## src/rtl/dtt_crossbar_resp_router.sv

```systemverilog
// dtt crossbar return path: round-robin routing of tagged responses to requesters.
// Optional error reporting enabled by defining DTT_RSP_ROUTER_ERR_EN.
module dtt_crossbar_resp_router #(
   parameter int N_RSP      = 4,
   parameter int N_REQ      = 4,
   parameter int DATA_WIDTH = 32,
   parameter int SRC_WIDTH  = (N_REQ > 1) ? $clog2(N_REQ) : 1
) (
   input  logic                  clk,
   input  logic                  rst,
   input  logic [DATA_WIDTH-1:0] rsp_data  [N_RSP],
   input  logic [SRC_WIDTH-1:0]  rsp_src   [N_RSP],
   input  logic                  rsp_valid [N_RSP],
   output logic                  rsp_ready [N_RSP],
   output logic [DATA_WIDTH-1:0] req_data  [N_REQ],
   output logic                  req_valid [N_REQ],
   input  logic                  req_ready [N_REQ]
`ifdef DTT_RSP_ROUTER_ERR_EN
   ,
   output logic                  err_pulse,
   output logic [15:0]           err_count
`endif
);

   localparam int IDX_W = (N_RSP > 1) ? $clog2(N_RSP) : 1;

   logic [IDX_W-1:0] rr      [N_REQ];
   logic             gnt_vld [N_REQ];
   logic [IDX_W-1:0] gnt_idx [N_REQ];

   // per-port round-robin pick, plus ready for winners and stray tags
   always_comb begin
      int idx;
      idx = 0;
      for (int j = 0; j < N_REQ; j++) begin
         gnt_vld[j] = 1'b0;
         gnt_idx[j] = '0;
      end
      for (int i = 0; i < N_RSP; i++) begin
         rsp_ready[i] = 1'b0;
      end
      if (!rst) begin
         for (int j = 0; j < N_REQ; j++) begin
            if (!req_valid[j] || req_ready[j]) begin
               for (int k = 0; k < N_RSP; k++) begin
                  idx = int'(rr[j]) + k;
                  if (idx >= N_RSP) idx = idx - N_RSP;
                  if (!gnt_vld[j] && rsp_valid[idx] &&
                      rsp_src[idx] == SRC_WIDTH'(j)) begin
                     gnt_vld[j] = 1'b1;
                     gnt_idx[j] = IDX_W'(idx);
                  end
               end
            end
         end
         for (int i = 0; i < N_RSP; i++) begin
            if (rsp_valid[i] && int'(rsp_src[i]) >= N_REQ)
               rsp_ready[i] = 1'b1;
         end
         for (int j = 0; j < N_REQ; j++) begin
            if (gnt_vld[j]) rsp_ready[gnt_idx[j]] = 1'b1;
         end
      end
   end

   // holding registers and pointers; pointer moves past the winner
   always_ff @(posedge clk) begin
      if (rst) begin
         for (int j = 0; j < N_REQ; j++) begin
            req_valid[j] <= 1'b0;
            req_data[j]  <= '0;
            rr[j]        <= '0;
         end
      end else begin
         for (int j = 0; j < N_REQ; j++) begin
            if (gnt_vld[j]) begin
               req_data[j]  <= rsp_data[gnt_idx[j]];
               req_valid[j] <= 1'b1;
               rr[j]        <= (int'(gnt_idx[j]) == N_RSP-1) ?
                               '0 : gnt_idx[j] + 1'b1;
            end else if (req_ready[j]) begin
               req_valid[j] <= 1'b0;
            end
         end
      end
   end

`ifdef DTT_RSP_ROUTER_ERR_EN
   logic [15:0] n_oor;
   logic [16:0] err_sum;

   // number of stray-tag responses consumed this cycle
   always_comb begin
      n_oor = '0;
      if (!rst) begin
         for (int i = 0; i < N_RSP; i++) begin
            if (rsp_valid[i] && int'(rsp_src[i]) >= N_REQ)
               n_oor = n_oor + 16'd1;
         end
      end
   end

   assign err_sum = {1'b0, err_count} + {1'b0, n_oor};

   // one-cycle pulse and saturating tally of dropped responses
   always_ff @(posedge clk) begin
      if (rst) begin
         err_pulse <= 1'b0;
         err_count <= '0;
      end else begin
         err_pulse <= |n_oor;
         err_count <= err_sum[16] ? 16'hFFFF : err_sum[15:0];
      end
   end
`endif

endmodule

```

## config.mk

```make
export PLATFORM = asap7
export DESIGN_NAME = dtt_crossbar_resp_router
export DESIGN_NICKNAME = d
export VERILOG_FILES = /design/src/rtl/dtt_crossbar_resp_router.sv
export SDC_FILE = /design/constraint.sdc
export NUM_CORES = 1
export LEC_CHECK = 0
export BUFFER_PORTS_ARGS = -buffer_cell BUFx2_ASAP7_75t_R
export CAP_MARGIN = 20
export CORE_MARGIN = 1
export CORE_UTILIZATION = 45
export CORNER = TC
export CTS_CLUSTER_SIZE = 16
export DETAILED_ROUTE_END_ITERATION = 7
export GPL_ROUTABILITY_DRIVEN = 0
export PLACE_DENSITY = 0.78
export SLEW_MARGIN = 20
export SYNTH_ARGS = -nofsm -noshare
export SYNTH_HDL_FRONTEND = slang
export SYNTH_SLANG_ARGS = --single-unit
```

## constraint.sdc

```tcl
# times in ps, capacitances in fF
create_clock -name clk -period 415 [get_ports clk]
set_input_delay 20.75 -clock clk [delete_from_list [all_inputs] [get_ports clk]]
set_output_delay 20.75 -clock clk [all_outputs]
set_load 3 [all_outputs]
```

==> flow_summary_export.csv, run 1 <==
group,metric,value,unit
outcome,status,"complete, but fails checks",
outcome,violations,"negative setup slack",
setup_path,worst-r2r-setup-slack,-19,ps
place,dpl-instance-area,196,µm²
routing,m3WireLength,3.00,mm
routing,wirelength,6.43,mm
yosys,yosys-top-cells-area,"DFFHQNx1 23%, AND3x1 10%, AO211x2 8.5%",
cts,clk_pin_slew,17,ps
yosys,ys_dominant_reg_cell,"DFFHQNx1",
timing,maxSlewHeadroom,55.8,%
setup_path,crit_type,"flip-flop to output pin",
setup_path,required,394,ps
yosys,synth.yosys.warnings,1,
run,drv_cap,0,
timing,setup_violations,22,
cts,clockBufferDepth,2,
routing,drc,0,
pwr,swShare,38.9,%
timing,worst_slew_pin_slew,141,ps
timing,max_clock_freq,2170,MHz
yosys,syn_inst,1477,
cts,clk_latency,89,ps
yosys,async_flop_share,0,%
global_route,grt.total_usage,15.4,%
pwr,power,1.89,mW
timing,min_period_over_period,111,%
setup_path,worstPathArrival,440,ps
yosys,synth_seq_area_share,22.6,%
layout,nets,2147,
global_route,grt_max_degree,45,
pwr,p_int,1.16,mW
layout,drive_gt1_share,50.9,%
die,pin_count,282,
layout,fin_area,226,µm²
timing,holdWs,2.40,ps
yosys,yosysTopAreaCell,"DFFHQNx1",
timing,slew_violations,0,
setup_path,critPathSlowestCell,"DFFHQNx2",
layout,num_antenna_cells,0,
yosys,ys_types,52,
yosys,syn_nets,1623,
pwr,peakVddDrop,0.00396,V
die,die_y,22.0,µm
global_route,grt_pass1_vias,16700,
die,die_area,485,µm²
layout,area_growth,25.5,%
setup_path,path_max_fanout,5,
global_route,grt_overflow,0,
place,io_buffer_count,281,
timing,rsz0062_at_grt,"yes",
layout,layout_commonest_cell,"BUFx2",
routing,wl_m2,2.00,mm
routing,ant_nets,0,
routing,drt_iter0_drc,536,
setup_path,max_stage_delay,70,ps
pwr,power.switching,0.737,mW
routing,firstDrtPassIters,4,
routing,vias,18600,
yosys,synth_area,180,µm²
layout,layout_common_cells,"577 x BUFx2, 206 x AND3x1, 176 x INVx1",
cts,root_buffer,"BUFx4",
hold_path,hold_path_class,"primary input to flip-flop",
pwr,pwr-share-clk,22.0,%
die,die_w,22.0,µm
die,initial_core_util,45.8,%
cts,cts.sinks,140,
routing,route.m4.wl,1.14,mm
cts,cts_buffers,17,
place,post-place-ws,7.86,ps
pwr,p_leak,199,nW
routing,wl_per_cell,2.98,µm
timing,finalCriticalPeriod,461,ps
setup_path,cp_num_buf_inv,2,
place,dp_hpwl,4.27,mm
yosys,ys_seq_elements,140,
yosys,avgSynthCellArea,0.122,µm²
yosys,yosysTopAreaCellShare,22.6,%
setup_path,cp-end-kind,"output pin",
cts,cts.htree.levels,4,
timing,setup_ws,-45.9,ps
pwr,power-per-cell-area,8380,nW/µm²
setup_path,path_cells,"BUFx3 -> OR4x1 -> AND2x2 -> NAND3x2 -> AND2x2 -> XNOR2x2 -> OA33x2 -> AOI21x1 -> BUFx3",
timing,finalHoldViolations,0,
global_route,grt_pass1_wl,9.34,mm
timing,finalClockSkew,6.55,ps
routing,viasPerCell,8.61,
die,row_count,73,
pwr,combPwrFrac,50.2,%
pwr,sequentialPowerShare,27.9,%
die,core,394,µm²
setup_path,crit_path_start_kind,"flip-flop",
setup_path,critical-path-top-delay-family,"simple AND/OR/NAND/NOR gates",
cts,cts_tree,"built",
-- routing by layer --
layer	part of all wire, %	GRT usage [%]	vias up
M5	4.4	4.29	7
M3	47	30.8	2177
M2	31	34.5	9562
M4	18	5.65	336
M7	0	0	-
M1	-	-	6518
M6	0.047	0	0
-- power groups by stage --
stage / clock, mW / sequential (mW) / combinational (mW)
2_1_floorplan: 0 / 0.532 / 0.677
3_3_place_gp: 0 / 0.540 / 0.825
3_5_place_dp: 0 / 0.540 / 0.834
4_1_cts: 0.415 / 0.527 / 0.923
5_1_grt: 0.427 / 0.530 / 0.980
6_report: 0.416 / 0.528 / 0.951
-- final cells by class --
class / count / area [µm²]
Inverter: 186 / 8.33
Clock buffer: 25 / 4.71
Multi-Input combinational cell: 986 / 115
Fill cell: 1923 / 168
Clock inverter: 7 / 0.583
Timing Repair Buffer: 669 / 52.1
Tap cell: 146 / 4.26
Sequential cell: 140 / 40.8
Timing Repair inverter: 1 / 0.0437
-- per-stage QoR --
| step | util (%) | std cells | setup TNS (ps) |
|---|---|---|---|
| after floorplan | - | 1477 | 0 |
| after global placement | 49.7 | 1807 | 0 |
| after detailed placement | 49.7 | 1807 | 0 |
| after CTS | 56.8 | 2138 | -171 |
| after global routing | 57.4 | 2160 | -463 |
| final | 57.4 | 2160 | -330 |
-- sequential cells by signal (all words and copies together) (netlist names) --
name / flops
req_valid: 4
rr: 8
req_data: 128
-- Yosys cell counts (22+ instances only) --
master and count:
AO32x2 32, AO32x1 34, BUFx3 22, OA211x2 43, OAI21x1 71, BUFx6f 34, AOI211x1 33, OR4x1 51
AO21x1 74, AO211x2 66, BUFx2 101, DFFHQNx1 140, OR3x1 43, OAI22x1 33, AND2x2 75, INVx1 177
AND4x1 50, AO221x2 30, AND3x1 206, AOI21x1 40
-- repair_timing --
action,in CTS,in global routing
cloned,1,2
hold endpoints to repair,103,26
hold buffers,288,26
setup buffers,10,12
resized for setup,16,20
pin swaps,13,49
endpoints found under the setup margin,4,67
-- final timing paths --
check,cells past startpoint,to,start
worst min-delay path,5,req_data[69]$_SDFFE_PP0P_,rsp_data[101]
worst max register to register,11,req_data[72]$_SDFFE_PP0P_,rr[1][0]$_SDFFCE_PP0P_
worst min register to register,1,req_data[79]$_SDFFE_PP0P_,req_data[79]$_SDFFE_PP0P_
worst max-delay path,9,rsp_ready[3],rr[0][0]$_SDFFCE_PP0P_
-- logic make-up after synthesis --
| logic type | after synthesis | synth area share, % |
|---|---|---|
| AND/OR/NAND/NOR | 481 | 24.8 |
| buffers and inverters | 351 | 13.6 |
| XOR/XNOR | 9 | 0.801 |
| AO/OA/AOI/OAI | 496 | 38.1 |
| flip-flops | 140 | 22.6 |
-- tightest hold or removal path: stages --
cell	delay (ps)
BUFx2	15
BUFx2	21
BUFx2	20
AOI211x1	15
OAI22x1	10
No activity file was read; power rests on OpenSTA's default activity.
==> run 2: changes to the inputs <==
--- a/config.mk
+++ b/config.mk
@@ -13,6 +13,7 @@
 export CTS_CLUSTER_SIZE = 16
 export DETAILED_ROUTE_END_ITERATION = 7
 export GPL_ROUTABILITY_DRIVEN = 0
+export MAX_ROUTING_LAYER = M5
 export PLACE_DENSITY = 0.78
 export SLEW_MARGIN = 20
 export SYNTH_ARGS = -nofsm -noshare
==> run 2 against run 1 <==
Effect of this change:
- the flow still finishes with violations (negative setup slack)
- register-to-register slack improved by 14 ps
- power increased by 1.9%
- non-clock buffer count increased by 56
- global-route usage increased by 4.8 points
- core utilization increased by 1.7 points
- clock-buffer cell count increased by 1
- maximum frequency decreased by 0.54%
- die area unchanged
- final cell count increased by 2.5%
==> flow_summary_export.csv, run 2 (synthesized netlist as in run 1, its figures left out) <==
group,metric,value,unit
die,row_count,73,
setup_path,required,394,ps
routing,firstDrtPassIters,4,
setup_path,crit_path_start_kind,"flip-flop",
global_route,grt_pass1_wl,9.40,mm
pwr,power,1.93,mW
global_route,grt_pass1_vias,16900,
timing,finalClockSkew,6.50,ps
routing,vias,18800,
timing,setup_ws,-48.4,ps
layout,num_antenna_cells,0,
routing,viasPerCell,8.50,
layout,regMostFlops,"req_data",
routing,ant_nets,0,
cts,cts_tree,"built",
cts,cts.sinks,140,
routing,drc,0,
timing,setup_violations,28,
timing,setup_tns,-222,ps
layout,layout_common_cells,"604 x BUFx2, 206 x AND3x1, 175 x INVx1",
timing,min_period_over_period,112,%
cts,root_buffer,"BUFx4",
timing,worst_slew_pin_slew,139,ps
layout,drive_gt1_share,52.3,%
pwr,power-per-cell-area,8280,nW/µm²
pwr,peakVddDrop,0.00366,V
cts,clk_latency,89,ps
cts,cts_buffers,17,
outcome,violations,"negative setup slack",
die,initial_core_util,45.8,%
run,drv_cap,0,
layout,fin_area,233,µm²
die,die_area,485,µm²
global_route,grt_overflow,0,
place,dpl-instance-area,196,µm²
timing,finalCriticalPeriod,463,ps
setup_path,cp-end-kind,"output pin",
layout,layout_commonest_cell,"BUFx2",
layout,reg_top3,"req_data (128), rr (8), req_valid (4)",
place,io_buffer_count,281,
cts,cts.htree.levels,4,
cts,clk_pin_slew,17,ps
routing,drt_iter0_drc,504,
global_route,grt.total_usage,20.2,%
setup_path,worstPathArrival,443,ps
routing,wirelength,6.63,mm
timing,maxSlewHeadroom,56.7,%
die,die_y,22.0,µm
die,pin_count,282,
place,dp_hpwl,4.28,mm
setup_path,path_max_fanout,5,
setup_path,r2r.worst_path.cells,12,
setup_path,crit_type,"flip-flop to output pin",
cts,clockBufferDepth,2,
timing,max_clock_freq,2160,MHz
outcome,status,"complete, but fails checks",
die,die_w,22.0,µm
routing,wl_per_cell,2.99,µm
timing,rsz0062_at_grt,"yes",
global_route,grt_max_degree,45,
layout,nets,2202,
timing,finalHoldViolations,0,
layout,area_growth,29.2,%
die,core,394,µm²
timing,holdWs,3.45,ps
hold_path,min_path_cells,5,
timing,slew_violations,0,
layout,largest_reg_flops,128,
pwr,p_leak,212,nW
hold_path,hold_path_class,"primary input to flip-flop",
==> run 2: area by class of cell <==
class	count	area (µm²)
clock buffer	26	5.06
clock inverter	6	0.510
fill	1860	161
inverter	186	8.33
multi-input combinational	986	115
sequential	140	40.9
tap	146	4.26
timing repair buffer	725	58.6
==> run 2: per-layer routing <==
metal	global-route usage, %	routed length (µm)
M2	34.5	2040
M6	-	0
M3	31.5	3090
M5	4.07	322
M7	-	0
M4	5.46	1180
==> run 2: worst paths after layout <==
kind	start	endpoint	slack, ps
worst max-delay path	rr[1][0]$_SDFFCE_PP0P_	rsp_ready[3]	-48
worst min-delay path	rsp_data[45]	req_data[77]$_SDFFE_PP0P_	3
worst min register to register	req_data[74]$_SDFFE_PP0P_	req_data[74]$_SDFFE_PP0P_	52
worst max register to register	rr[0][0]$_SDFFCE_PP0P_	req_data[110]$_SDFFE_PP0P_	-5
==> run 2: metrics by stage <==
step / std cells / utilization (%) / setup WS, ps
after floorplan: 1477 / - / 44.9
after global placement: 1806 / 49.7 / 13.6
after detailed placement: 1806 / 49.7 / 7.98
after CTS: 2192 / 57.9 / -44.5
after global routing: 2215 / 59.2 / -59.6
final: 2215 / 59.2 / -48.4
==> run 2: critical path, stage by stage (launching register included) <==
cell and delay [ps]:
DFFHQNx1 72, BUFx3 31, NAND2x2 9, OR3x1 32, OA211x2 38, OA22x2 26
OA21x2 39, BUFx12f 26, OA33x2 36, AOI21x1 17, BUFx3 25
==> run 2: power by group <==
group          switching (mW)  total, mW  internal [mW]
registers              0.0324      0.528          0.496
logic                   0.535      0.971          0.436
clock network           0.175      0.431          0.255
total                   0.743       1.93           1.19
==> run 2: repair_timing <==
action | CTS | global route
hold buffers | 328 | 13
setup buffers | 24 | 14
pin swaps | 21 | 26
endpoints found under the hold margin | 103 | 12
setup endpoints to repair | 4 | 77
gates cloned | 2 | 12
gates resized for setup | 15 | 59
==> run 3: changes to the inputs <==
--- a/config.mk
+++ b/config.mk
@@ -14,7 +14,7 @@
 export DETAILED_ROUTE_END_ITERATION = 7
 export GPL_ROUTABILITY_DRIVEN = 0
 export MAX_ROUTING_LAYER = M5
-export PLACE_DENSITY = 0.78
+export PLACE_DENSITY = 0.73
 export SLEW_MARGIN = 20
 export SYNTH_ARGS = -nofsm -noshare
 export SYNTH_HDL_FRONTEND = slang
==> run 3 against run 2 <==
Effect of this change:
- the run still ends with negative setup slack unresolved
- wire length grew 3.3%
- clock power grew 11%
- clock skew shrank 0.75 ps
- global-route usage rose by 0.40 points
- final cell count is 0.41% higher
- maximum frequency rose by 2.1%
- die area did not move
- design area up 2.3%
- via count up 0.85%
- sequential share of layout area is 0.40 points lower
- flip-flop and latch count did not move
- power increased by 6.7%
- largest cell class unchanged
- largest power group unchanged
==> flow_summary_export.csv, run 3 (synthesized netlist as in run 1, its figures left out) <==
group,metric,value,unit
layout,layout_common_cells,"569 x BUFx2, 206 x AND3x1, 175 x INVx1",
global_route,grt_max_degree,52,
layout,nets,2211,
outcome,status,"complete, but fails checks",
timing,min_period_over_period,109,%
cts,cts_buffers,17,
layout,fin_area,238,µm²
layout,num_antenna_cells,0,
setup_path,cp_num_buf_inv,3,
cts,clk_latency,89,ps
layout,reg_top3,"req_data (128), rr (8), req_valid (4)",
run,drv_cap,0,
cts,cts.htree.levels,4,
layout,largest_reg_flops,128,
setup_path,max_stage_delay,78,ps
die,die_w,22.0,µm
cts,cts.sinks,140,
pwr,power-per-cell-area,8640,nW/µm²
setup_path,crit_path_start_kind,"flip-flop",
layout,area_growth,32.2,%
setup_path,worstPathArrival,433,ps
timing,setup_tns,-866,ps
die,die_area,485,µm²
cts,clockBufferDepth,2,
timing,finalCriticalPeriod,454,ps
hold_path,hold_path_class,"primary input to flip-flop",
setup_path,critPathSlowestCell,"DFFHQNx2",
layout,regMostFlops,"req_data",
die,pin_count,282,
setup_path,cp-end-kind,"output pin",
place,dp_hpwl,4.33,mm
timing,setup_violations,51,
setup_path,crit_type,"flip-flop to output pin",
global_route,grt_pass1_wl,9.55,mm
timing,finalClockSkew,5.75,ps
setup_path,critical-path-top-delay-family,"simple AND/OR/NAND/NOR gates",
layout,drive_gt1_share,52.6,%
routing,drc,0,
outcome,violations,"negative setup slack",
timing,finalHoldViolations,0,
setup_path,path_max_fanout,7,
timing,setup_ws,-38.8,ps
global_route,grt_overflow,0,
routing,viasPerCell,8.54,
timing,worst_slew_pin_slew,139,ps
setup_path,required,394,ps
setup_path,path_cells,"BUFx6f -> OR4x1 -> NAND2x1 -> OR4x1 -> AO21x2 -> BUFx3 -> OAI22x1 -> AO222x2 -> BUFx6f",
pwr,peakVddDrop,0.00311,V
global_route,grt_pass1_vias,17000,
timing,rsz0062_at_grt,"yes",
cts,cts_tree,"built",
cts,root_buffer,"BUFx4",
layout,fillerInstances,1929,
routing,wirelength,6.85,mm
routing,drt_iter0_drc,586,
pwr,p_leak,223,nW
die,row_count,73,
die,core,394,µm²
routing,vias,19000,
die,die_y,22.0,µm
place,io_buffer_count,281,
place,dpl-instance-area,196,µm²
routing,firstDrtPassIters,4,
timing,slew_violations,0,
die,initial_core_util,45.8,%
cts,clk_pin_slew,17,ps
timing,maxSlewHeadroom,56.7,%
routing,wl_per_cell,3.08,µm
pwr,power,2.06,mW
global_route,grt.total_usage,20.6,%
routing,ant_nets,0,
timing,max_clock_freq,2200,MHz
layout,utilization,60.5,%
layout,layout_commonest_cell,"BUFx2",
==> run 3: cell count changes in the layout (fill, tap and decap cells not counted), sizes merged <==
cell,before,now
BUF,751,758
INV,192,194
==> run 3: tightest hold or removal path: stages <==
cell,delay (ps)
BUFx2,15
BUFx2,22
BUFx2,21
AOI211x1,16
OAI22x1,11
==> run 3: timing repair <==
action,CTS,global route
setup buffers,27,46
hold buffers,326,25
hold endpoints to repair,101,23
resized for setup,27,113
cloned,1,17
pin swaps,23,82
setup endpoints to repair,4,93
==> run 3: cell type report <==
type | count | area [µm²] | area share, %
clock buffer | 24 | 5.47 | 2.29
clock inverter | 8 | 0.729 | 0.306
inverter | 186 | 8.40 | 3.52
multi-input combinational | 986 | 115 | 48.4
sequential | 140 | 40.9 | 17.1
tap | 146 | 4.26 | 1.79
timing repair buffer | 734 | 63.2 | 26.5
==> run 3: per-layer routing <==
layer / vias up / wire length, µm / global-route usage, %
M2: 9761 / 2080 / 34.4
M3: 2218 / 3250 / 32.1
M5: 0 / 323 / 4.32
M1: 6646 / - / -
M7: - / 0 / -
M6: 0 / 0 / -
M4: 371 / 1190 / 6.33
==> run 3: power by group <==
part           internal [mW]  total, mW  switching [mW]
registers              0.495      0.529          0.0335
clock network          0.288      0.477           0.189
logic                  0.500       1.05           0.553
==> run 3: path summary, 6_finish.rpt <==
path	start	end	slack, ps	cells past startpoint
worst max-delay path	rr[1][0]$_SDFFCE_PP0P_	rsp_ready[1]	-39	9
worst min-delay path	rsp_data[121]	req_data[89]$_SDFFE_PP0P_	3	5
worst max register to register	rr[0][0]$_SDFFCE_PP0P_	req_data[106]$_SDFFE_PP0P_	-34	16
worst min register to register	req_data[68]$_SDFFE_PP0P_	req_data[68]$_SDFFE_PP0P_	53	1
==> run 3: per-stage QoR <==
step,setup WS [ps],cells,hold slack (ps)
floorplan,44.9,1477,34.1
global placement,8.05,1804,51.9
detailed placement,4.56,1804,52.2
CTS,-35.8,2190,0.0231
global route,-49.2,2224,-0.0187
finish,-38.8,2224,2.63
